### src/rtl/chan_rr_sched.sv
// chan_rr_sched: round-robin owner of the shared demux->mux channel.
// Drives sel1/en_o/sel2 and checks the loop readback for errors.
module chan_rr_sched #(
  parameter int MAX_BURST = 4
) (
  input  logic       clk,
  input  logic       rst_n,
  input  logic [3:0] req,
  input  logic [7:0] dst,
  input  logic       loop_in,
  output logic [3:0] grant,
  output logic       en_o,
  output logic [1:0] sel1,
  output logic [1:0] sel2,
  output logic       chk_valid,
  output logic       busy,
  output logic       err
);

  typedef enum logic [1:0] {
    IDLE  = 2'd0,
    GRANT = 2'd1,
    GAP   = 2'd2
  } state_t;

  localparam logic [3:0] CNT_LAST = 4'(MAX_BURST - 1);

  state_t     state;
  logic [1:0] last_grant;
  logic [3:0] cnt;
  logic [1:0] win;
  logic       win_ok;
  logic [1:0] idx;

  // Winner search: first set req bit starting just after last owner.
  always_comb begin
    win    = last_grant;
    win_ok = 1'b0;
    idx    = last_grant;
    for (int k = 1; k <= 4; k++) begin
      idx = last_grant + 2'(k);
      if (!win_ok && req[idx]) begin
        win    = idx;
        win_ok = 1'b1;
      end
    end
  end

  // FSM, registered channel controls and readback checker.
  always_ff @(posedge clk) begin
    if (!rst_n) begin
      state      <= IDLE;
      grant      <= 4'b0000;
      en_o       <= 1'b0;
      sel1       <= 2'd0;
      sel2       <= 2'd0;
      chk_valid  <= 1'b0;
      busy       <= 1'b0;
      err        <= 1'b0;
      last_grant <= 2'd3;
      cnt        <= 4'd0;
    end else begin
      sel2      <= sel1;
      chk_valid <= en_o;
      if (chk_valid && !loop_in) begin
        err <= 1'b1;
      end
      unique case (state)
        IDLE: begin
          if (win_ok) begin
            state      <= GRANT;
            grant      <= 4'b0001 << win;
            sel1       <= dst[{win, 1'b0} +: 2];
            en_o       <= 1'b1;
            busy       <= 1'b1;
            cnt        <= 4'd0;
            last_grant <= win;
          end
        end
        GRANT: begin
          // last_grant doubles as the current owner index.
          if (!req[last_grant] || cnt == CNT_LAST) begin
            state <= GAP;
            grant <= 4'b0000;
            en_o  <= 1'b0;
          end else begin
            cnt <= cnt + 4'd1;
          end
        end
        GAP: begin
          state <= IDLE;
          busy  <= 1'b0;
        end
        default: begin
          state <= IDLE;
          grant <= 4'b0000;
          en_o  <= 1'b0;
          busy  <= 1'b0;
        end
      endcase
    end
  end

endmodule

### config.mk
export PLATFORM = ihp-sg13g2
export DESIGN_NAME = chan_rr_sched
export DESIGN_NICKNAME = d
export VERILOG_FILES = /design/src/rtl/chan_rr_sched.sv
export SDC_FILE = /design/constraint.sdc
export NUM_CORES = 1
export LEC_CHECK = 0
export CELL_PAD_IN_SITES_DETAIL_PLACEMENT = 1
export CELL_PAD_IN_SITES_GLOBAL_PLACEMENT = 1
export CORE_MARGIN = 22
export CORE_UTILIZATION = 47
export DETAILED_ROUTE_END_ITERATION = 12
export DONT_BUFFER_PORTS = 1
export PLACE_DENSITY_LB_ADDON = 0.3
export SLEW_MARGIN = 30
export SYNTH_ARGS = -nofsm -noshare
export SYNTH_HDL_FRONTEND = slang
export SYNTH_SLANG_ARGS = --single-unit
### constraint.sdc
create_clock -name clk -period 1.7 [get_ports clk]
set_clock_uncertainty 0.2 [all_clocks]
set_input_delay 0.425 -clock clk [delete_from_list [all_inputs] [get_ports clk]]
set_output_delay 0.425 -clock clk [all_outputs]
set_load 0.01 [all_outputs]
After elaboration in Yosys (flattened, before gate mapping). Index checks and enable logic that the tools add are counted.

Input bits: 15. Output and inout port bits: 12. Register bits after elaboration: 20.

Magnitude comparators: 4. Shift-type cells: 2. Bitwise gates (word level): 2. Mux-type cells: 29. $add $sub $neg: 4. Reductions and logical operators: 17. Equal/unequal tests: 6.

Operator list (count): $mux W4 (4); $lt A2 B3 Y1 const B (4); $mux W2 (6); $pmux W4 S3 (1); $mux W1 (10); $bmux W1 S2 (4); $pmux W4 S2 (1); $shiftx A8 B4 Y2 (1); $ne A2 B2 Y1 const B (3); $reduce_and A2 Y1 (3); $reduce_and A3 Y1 (2); $logic_not A1 Y1 (5); $add A2 B2 Y2 const B (2); $add A4 B1 Y4 const B (1); $eq A4 B2 Y1 const B (1); $logic_and A1 B1 Y1 (4); $pmux W2 S2 (1); $shl A1 B2 Y4 const A (1); $pmux W1 S3 (1); $add A2 B1 Y2 const B (1); $eq A2 B1 Y1 const B (1); $eq A2 B2 Y1 const B (1); $logic_not A2 Y1 (1); $not A1 Y1 (2); 3 further kinds (3).

Depth between registers and ports, before layout. Gate-level depths: netlist of the first run.

Depth after elaboration: 16. Gate-level depth with buffers: 6. Mapped depth without buffers: 5.

Worst setup path before layout of the first run. OpenSTA, ideal clock, no wires.

Path type: input-to-reg. Start point: input port req[3]. End point: register sel1[0]. Library setup time: 0.138 ns. Data required time: 1.362 ns. Stages on the path: 5. Arrival: 1.042 ns. Slack: 0.320 ns. Cells stage by stage: nor4_2 -> or3_1 -> buf_1 -> a21oi_1 -> a221oi_1.

Cells in the longest elaborated chain, start to end: 13.

Ends and longest elaborated chain: start, declared (line 8) `input logic [3:0] req,`; $bmux W1 S2 (line 42) `if (!win_ok && req[idx]) begin`; $mux W1 (not written as such) (line 42); $mux W1 (line 42); $logic_not A1 Y1 (line 42); $logic_and A1 B1 Y1 (line 42); $mux W1 (line 42); $logic_not A1 Y1 (line 42); $logic_and A1 B1 Y1 (line 42); $mux W1 (line 42); $logic_not A1 Y1 (line 42); $logic_and A1 B1 Y1 (line 42); $mux W2 or $mux W1 (tied branches) (line 42); $shiftx A8 B4 Y2 or $reduce_and A2 Y1 (tied branches); end signal, assigned (line 73) `sel1 <= dst[{win, 1'b0} +: 2];`; end, declared (line 13) `output logic [1:0] sel1,`.

Several ways; a longest one is shown, not always the timed one. The select of a mux whose other input is x is not followed. A chain may end at the register's enable or synchronous reset.

Worst setup path in the final report of the first run.
Start point: register last_grant[1]. End point: register sel1[0].

Cells in the longest elaborated chain, start to end: 14.

Ends and longest elaborated chain: start, declared (line 29) `logic [1:0] last_grant;`; start signal, assigned (line 77) `last_grant <= win;`; $add A2 B1 Y2 (line 41) `idx = last_grant + 2'(k);`; $bmux W1 S2 (line 42); $mux W1 (not written as such) (line 42); $mux W1 (line 42); $logic_not A1 Y1 (line 42); $logic_and A1 B1 Y1 (line 42); $mux W1 (line 42); $logic_not A1 Y1 (line 42); $logic_and A1 B1 Y1 (line 42); $mux W1 (line 42); $logic_not A1 Y1 (line 42); $logic_and A1 B1 Y1 (line 42); $mux W2 or $mux W1 (tied branches) (line 42); $shiftx A8 B4 Y2 or $reduce_and A2 Y1 (tied branches).

Several ways; a longest one is shown, not always the timed one. The select of a mux whose other input is x is not followed.

==> qor.txt, run 1 <==
Clock Latency Late Sink: 0.20 ns
Post-CTS Setup Inserts: 0
Gate power share: 14.3%
Overflow after GRT: 0
Count of final setup violators: 0
FMAX: 709 MHz
Clock transition at path regs: 0.06 ns
Pint: 0.821 mW
Power Dens Cells: 511 nW/µm²
Gate Count Post-Synth: 110
Power share of the clock group: 14.7%
Share of layout cells above drive strength 1: 6.06%
WHS Path Cells: 1
CP Max Fanout: 7
Reg2reg end: sel1[0]
Vias per Instance: 6.05
Initial antenna violation count: 0
Vias in the first global route: 882
Min-delay src: rst_n
Die Y: 107 µm
Worst slew margin: 89.3%
Io pins: 27
Fin cells: 132
R2r worst-path depth: 5
Minimum clock period: 1.41 ns
CP startpoint kind: register
Total CTS buffers: 5
All-layer global routing usage: 4.98%
Router iterations before antenna repair: 4
Crit. End Element: register
Setup WS post-layout: 0.289 ns
CTS root buf: buf_2
Crit path arrival time: 1.26 ns
Routability cong.: 0.545
Detail Placement HPWL: 2.98 mm
R2r startpoint: last_grant[1]
Sequential share of power: 70.9%
R2R Setup Slk: 0.29 ns
N_diodes: 0
CTS max path bufs: 2
FILL cells: 264
CP peak stage delay: 0.27 ns
Row cnt: 16
CTS HTree Levels: 2
Post-CTS resize count: 0
Max-fanout violation count: 0
Synth Warn #: 1
WL/cell: 27.3 µm
Final TNS setup: 0 ns
Initial Util: 49.3%
CP max stage cell: nand3_1
#FFs+latches synth: 20
Post-route DRC: 0
Max-cap violations: 0
Hold Crit Class: in -> reg
Nets: 149
Die ar.: 11,500 µm²
I/O Buffers: 0
Fin. Hold Viols: 0
Area after DPL: 2000 µm²
Most frequent cells in the layout: 20 x dfrbpq_1, 20 x tiehi, 13 x a21oi_1, 9 x nor2_1, 8 x o21ai_1
Netlist Area Pre-Place: 1870 µm²
Post-cts hold buffer count: 0
Final Max Slew Viols: 0
Syn Area/Cell: 17.0 µm²
Sw frac: 21.4%
Antenna viol nets, final: 0
Least-Margin Pin Slew: 0.269 ns
Sw Pwr: 0.224 mW
Die width: 107 µm
Via count: 799
Worst EP required: 1.55 ns
Critical Path, Cell by Cell: nand2b_1, a21o_1, nand3_1, a21oi_1, a221oi_1
Core footprint: 3800 µm²
Largest net degree at the start of global routing: 11
CTS tree: done
Total wire length: 3.61 mm
Setup CP Type: reg -> reg
Distinct cell type count after synthesis: 29
Post-Place Cells: 127
Area Growth Syn to Fin: 9.00%
Final Instance Area: 2040 µm²
Outcome: complete, no violations
Max VDD drop: 3640 µV
Sequential fraction of the synthesis area: 52.3%
Place WS: 0.178 ns
Static leakage: 103 nW
First-pass GRT wire length: 5.81 mm
Num tapcells: 0
DRT iter0 DRCs: 44
Final period util: 83.0%
RSZ-0062 raised after global routing: no
Min-Delay Endpoint: last_grant[1]
Clock Sinks: 20
## cells in the mapped netlist (all sizes together)
cell / count / area [µm²]
a21o: 3 / 38.1
a21oi: 13 / 118
a221oi: 2 / 29.0
a22oi: 3 / 32.5
and2: 3 / 27.2
and3: 2 / 25.4
and4: 4 / 58.1
buf: 4 / 29.0
dfrbpq: 20 / 980
inv: 6 / 32.7
mux4: 1 / 38.1
nand2: 7 / 50.8
nand2b: 6 / 54.4
nand3: 4 / 36.3
nand3b: 1 / 12.7
nand4: 2 / 21.8
nor2: 9 / 65.3
nor2b: 1 / 9.07
nor3: 2 / 25.4
nor4: 1 / 21.8
o21ai: 8 / 72.6
or2: 2 / 20.0
or3: 2 / 25.4
or4: 1 / 14.5
tiehi: 1 / 7.26
xnor2: 1 / 14.5
xor2: 1 / 14.5
## layer usage
layer | up-vias | global-route usage, % | routed length, µm
Metal4 | 0 | 0 | 23
Metal2 | 361 | 13.5 | 1990
Metal5 | - | 0 | 0
Metal1 | 432 | - | -
Metal3 | 6 | 7.28 | 1590
## registers in the layout, indices dropped and copies added (netlist names)
register    count
cnt             4
grant           4
last_grant      2
sel1            2
sel2            2
state           2
busy            1
chk_valid       1
en_o            1
err             1
## how the worst max path moves through the flow
stage                        startpoint  depth (start not counted)  endpoint  slack, ns
final                     last_grant[1]                          5   sel1[0]       0.29
after global routing      last_grant[1]                          4   sel1[0]       0.14
after CTS                 last_grant[1]                          5   sel1[0]       0.30
after detailed placement         req[0]                          5   sel1[0]       0.18
after global placement           req[0]                          5   sel1[0]       0.18
after floorplan                  req[3]                          5   sel1[0]       0.32
## worst max-delay path: cells and delay by family, from the launching register on
kind	cells	cell delay, ns
AOI/OAI and AO/OA	3	0.42
and+or+nand+nor	2	0.38
DFF	1	0.26
## layout make-up
class / count / area [µm²] / area share (%)
Tie cell: 20 / 145 / 7.10
Multi-Input combinational cell: 79 / 826 / 40.4
Inverter: 6 / 32.7 / 1.60
Timing Repair Buffer: 2 / 14.5 / 0.710
Clock buffer: 5 / 45.4 / 2.22
Sequential cell: 20 / 980 / 48.0
## power groups by stage
stage | Clock [mW] | Combinational [mW] | Sequential (mW)
floorplan | 0 | 0.124 | 0.738
global placement | 0 | 0.144 | 0.753
detailed placement | 0 | 0.147 | 0.755
CTS | 0.163 | 0.148 | 0.744
global route | 0.180 | 0.170 | 0.748
finish | 0.154 | 0.150 | 0.741
## per-stage QoR
step | total power, mW | utilization, % | hold slack (ns)
3_3_place_gp | 0.897 | 52.5 | 0.109
3_5_place_dp | 0.902 | 52.5 | 0.108
2_1_floorplan | 0.862 | - | 0.0869
6_report | 1.04 | 53.7 | 0.107
4_1_cts | 1.05 | 53.7 | 0.103
5_1_grt | 1.10 | 53.7 | 0.0910
## cell families (layout without fill, tap and decap cells)
group,after synthesis,count (layout),share of synthesized area [%]
other,1,20,0.387
multiplexers,1,1,2.03
AND/OR/NAND/NOR,47,47,25.0
buffers and inverters,10,13,3.29
AO/OA/AOI/OAI,29,29,15.5
flip-flops,20,20,52.3
XOR/XNOR,2,2,1.55
Power figures use the tool's default switching activity.
==> inputs of run 2 (changes only) <==
==> constraint.sdc (replaced) <==
create_clock -name clk -period 1.4 [get_ports clk]
set_clock_uncertainty 0.2 [all_clocks]
set_input_delay 0.35 -clock clk [delete_from_list [all_inputs] [get_ports clk]]
set_output_delay 0.35 -clock clk [all_outputs]
set_load 0.01 [all_outputs]
==> qor.txt, run 2 (synthesis gave the netlist of run 1 again) <==
Most frequent cells in the layout: 20 x tiehi, 18 x dfrbpq_1, 13 x a21oi_1, 9 x nor2_1, 9 x buf_2
Outcome: complete, no violations
Sw Pwr: 0.281 mW
Max VDD drop: 3500 µV
CP Max Fanout: 5
Initial Util: 49.3%
Die width: 107 µm
Area after DPL: 2050 µm²
R2r startpoint: last_grant[0]
Via count: 846
Initial antenna violation count: 0
Gate power share: 16.4%
Total CTS buffers: 5
Delay-heaviest family, CP: multiplexers
Worst Path Buf+Inv: 1
Worst hold slack: 0.0435 ns
Worst slew margin: 90.6%
Fin. Hold Viols: 0
All-layer global routing usage: 5.03%
Min-delay src: rst_n
Total wire length: 3.88 mm
CTS root buf: buf_2
FMAX: 759 MHz
Crit. End Element: register
Num tapcells: 0
Area of the multi-input gates: 826 µm²
Final Instance Area: 2130 µm²
Post-route DRC: 0
Hold Crit Class: in -> reg
Clock transition at path regs: 0.06 ns
I/O Buffers: 0
CP startpoint kind: register
Detail Placement HPWL: 3.08 mm
Nets: 159
Post-cts hold buffer count: 0
Clock Latency Late Sink: 0.18 ns
N_diodes: 0
Least-Margin Pin Slew: 0.236 ns
WHS Path Cells: 1
CP peak stage delay: 0.24 ns
Routability cong.: 0.535
Biggest registers after layout: cnt: 4 flops, grant: 4 flops
Area Growth Syn to Fin: 13.5%
Reg area: 983 µm²
CP max stage cell: mux4_1
Critical Path, Cell by Cell: mux4_1, o21ai_1, buf_2, or4_1, xor2_1, nor2_1
Static leakage: 96.5 nW
Power share of the clock group: 14.1%
Setup CP Type: reg -> reg
Router iterations before antenna repair: 4
Overflow after GRT: 0
Largest net degree at the start of global routing: 11
Sequential share of power: 69.4%
Minimum clock period: 1.32 ns
Final Max Slew Viols: 0
CTS max path bufs: 2
Clock Sinks: 20
Crit path arrival time: 1.18 ns
CP startpoint: last_grant[0]
Vias per Instance: 5.96
Row cnt: 16
Count of final setup violators: 0
DRT iter0 DRCs: 33
Max-cap violations: 0
Min-Delay Endpoint: last_grant[1]
Antenna viol nets, final: 0
WL/cell: 27.3 µm
Sw frac: 21.7%
R2R Setup Slk: 0.08 ns
R2r worst-path depth: 6
CTS tree: done
Vias in the first global route: 904
Final period util: 94.1%
First-pass GRT wire length: 6.01 mm
Max-fanout violation count: 0
Reg2reg end: cnt[3]
Pint: 1.02 mW
Worst EP required: 1.26 ns
Core footprint: 3800 µm²
Io pins: 27
Most common cell after layout, fill and taps aside: tiehi
FILL cells: 269
Share of layout cells above drive strength 1: 9.86%
Die Y: 107 µm
Power Dens Cells: 610 nW/µm²
CTS HTree Levels: 2
Die ar.: 11,500 µm²
-- run 2: how the worst max path moves through the flow --
stage	to	cells after the start	slack, ns
2_1_floorplan	sel1[0]	5	0.09
3_3_place_gp	cnt[3]	6	0.04
3_5_place_dp	cnt[3]	6	0.009
4_1_cts	cnt[3]	6	0.05
5_1_grt	cnt[3]	6	-0.007
6_report	cnt[3]	6	0.08
-- run 2: power groups by stage --
stage,sequential (mW),clock [mW],combinational [mW]
detailed placement,0.916,0,0.199
floorplan,0.896,0,0.150
global placement,0.912,0,0.191
CTS,0.903,0.189,0.201
finish,0.901,0.183,0.213
global route,0.909,0.208,0.239
-- run 2: routing by layer --
layer,GRT usage [%],vias to the layer above,routed length [µm]
Metal1,-,453,-
Metal2,14.0,383,2280
Metal3,7.08,10,1550
Metal4,0,0,38
Metal5,0,-,0
-- run 2: per-stage QoR --
stage | power, mW | utilization [%] | setup slack, ns | std cells | TNS (ns)
after CTS | 1.29 | 55.2 | 0.0475 | 139 | 0
after global placement | 1.10 | 54.0 | 0.0449 | 134 | 0
after floorplan | 1.05 | - | 0.0948 | 129 | 0
final | 1.30 | 55.9 | 0.0831 | 142 | 0
after global routing | 1.36 | 55.9 | -0.00745 | 142 | -0.00745
after detailed placement | 1.11 | 54.0 | 0.00942 | 134 | 0
-- run 2: repair_timing --
action                                  in CTS  in global routing
endpoints found under the setup margin       0                  5
resized for setup                            0                  3
hold endpoints to repair                     0                  0
setup buffers                                0                  3
-- run 2: layout make-up --
cell class                 instances  area share [%]
clock buffer                       5            2.13
multi-input combinational         79            38.8
tie                               20            6.83
inverter                           6            1.54
sequential                        20            46.2
timing repair buffer              12            4.44
==> inputs of run 3 (changes only) <==
--- a/config.mk
+++ b/config.mk
@@ -5,13 +5,15 @@
 export SDC_FILE = /design/constraint.sdc
 export NUM_CORES = 1
 export LEC_CHECK = 0
-export CELL_PAD_IN_SITES_DETAIL_PLACEMENT = 1
+export CELL_PAD_IN_SITES_DETAIL_PLACEMENT = 0
 export CELL_PAD_IN_SITES_GLOBAL_PLACEMENT = 1
 export CORE_MARGIN = 22
 export CORE_UTILIZATION = 47
 export DETAILED_ROUTE_END_ITERATION = 12
 export DONT_BUFFER_PORTS = 1
+export GPL_ROUTABILITY_DRIVEN = 0
 export PLACE_DENSITY_LB_ADDON = 0.3
+export RECOVER_POWER = 25
 export SLEW_MARGIN = 30
 export SYNTH_ARGS = -nofsm -noshare
 export SYNTH_HDL_FRONTEND = slang
==> qor.txt, run 3 (synthesis gave the netlist of run 1 again) <==
CP peak stage delay: 0.23 ns
Post-route DRC: 0
Worst slew margin: 90.5%
RSZ-0062 raised after global routing: no
I/O Buffers: 0
Crit. End Element: register
Critical Path, Cell by Cell: mux4_1, o21ai_1, buf_1, or2_2, or3_1, a21oi_1
Most common cell after layout, fill and taps aside: tiehi
Clock Latency Late Sink: 0.18 ns
CP Max Fanout: 6
Power Dens Cells: 608 nW/µm²
Final period util: 94.1%
First-pass GRT wire length: 5.42 mm
Antenna viol nets, final: 0
CP startpoint kind: register
Max VDD drop: 4850 µV
Detail Placement HPWL: 2.86 mm
WL/cell: 24.9 µm
Hold Crit Class: in -> reg
CTS tree: done
Area Growth Syn to Fin: 12.9%
Static leakage: 110 nW
Crit path arrival time: 1.18 ns
Total wire length: 3.52 mm
DRT iter0 DRCs: 22
Count of final setup violators: 0
Total CTS buffers: 5
Setup CP Type: reg -> reg
Final Max Slew Viols: 0
Least-Margin Pin Slew: 0.239 ns
Largest net degree at the start of global routing: 11
Max-fanout violation count: 0
CTS max path bufs: 2
Io pins: 27
Row cnt: 16
Num tapcells: 0
Overflow after GRT: 0
CTS root buf: buf_2
Clock transition at path regs: 0.06 ns
Biggest registers after layout: cnt: 4 flops, grant: 4 flops
Initial Util: 49.3%
Core footprint: 3800 µm²
Final core utilization: 55.6%
Outcome: complete, no violations
Nets: 158
Vias in the first global route: 859
N_diodes: 0
Worst EP required: 1.26 ns
Max-cap violations: 0
Final TNS setup: 0 ns
Most frequent cells in the layout: 20 x tiehi, 19 x dfrbpq_1, 13 x a21oi_1, 9 x nor2_1
All-layer global routing usage: 4.59%
Router iterations before antenna repair: 4
Minimum clock period: 1.32 ns
Via count: 825
Die width: 107 µm
Die ar.: 11,500 µm²
Clock Sinks: 20
CP max stage cell: mux4_1
CTS HTree Levels: 2
Share of layout cells above drive strength 1: 8.51%
FMAX: 759 MHz
Fin. Hold Viols: 0
Vias per Instance: 5.85
Die Y: 107 µm
Initial antenna violation count: 0
-- run 3: what timing repair did --
action	CTS	global route
hold buffers	0	0
resized for setup	0	1
endpoints found under the setup margin	0	2
endpoints found under the hold margin	0	0
setup buffers	0	2
-- run 3: final timing paths --
| check | from | end | slack, ns | cells past startpoint |
|---|---|---|---|---|
| setup / recovery | last_grant[0] | cnt[2] | 0.08 | 6 |
| hold / removal | rst_n | last_grant[1] | 0.04 | 1 |
| setup reg to reg | last_grant[0] | cnt[2] | 0.08 | 6 |
| hold reg to reg | err | err | 0.12 | 2 |
-- run 3: worst max-delay path, delay by kind of cell (launching register included) --
family | cells | cell delay [ns]
buf+inv | 1 | 0.10
mux | 1 | 0.23
simple gates | 2 | 0.28
compound gates | 2 | 0.17
flops | 1 | 0.22
-- run 3: metal layers --
layer	global-route usage [%]	routed length, µm	part of all wire (%)
Metal4	0	25	0.71
Metal5	0	0	0
Metal2	12.3	1990	57
Metal3	6.79	1500	43
-- run 3: power breakdown --
part / internal (mW) / switching (mW)
Sequential: 0.851 / 0.0491
Clock: 0.0711 / 0.114
Combinational: 0.0913 / 0.111
Total: 1.01 / 0.274
-- run 3: cell type report --
type                       instances  area [µm²]
sequential                        20         982
inverter                           6        32.7
multi-input combinational         79         826
timing repair buffer              11        85.3
tie                               20         145
fill                             225        1690
clock buffer                       5        45.4
-- run 3: per-stage QoR --
step / instances / setup slack [ns] / instance area, µm² / power, mW / hold slack, ns
6_report: 141 / 0.0822 / 2120 / 1.29 / 0.0433
5_1_grt: 141 / 0.00118 / 2120 / 1.35 / 0.0322
4_1_cts: 139 / 0.0713 / 2100 / 1.29 / 0.0441
3_5_place_dp: 134 / 0.0257 / 2050 / 1.11 / 0.112
3_3_place_gp: 134 / 0.0449 / 2050 / 1.10 / 0.112
2_1_floorplan: 129 / 0.0948 / 2010 / 1.05 / 0.0869
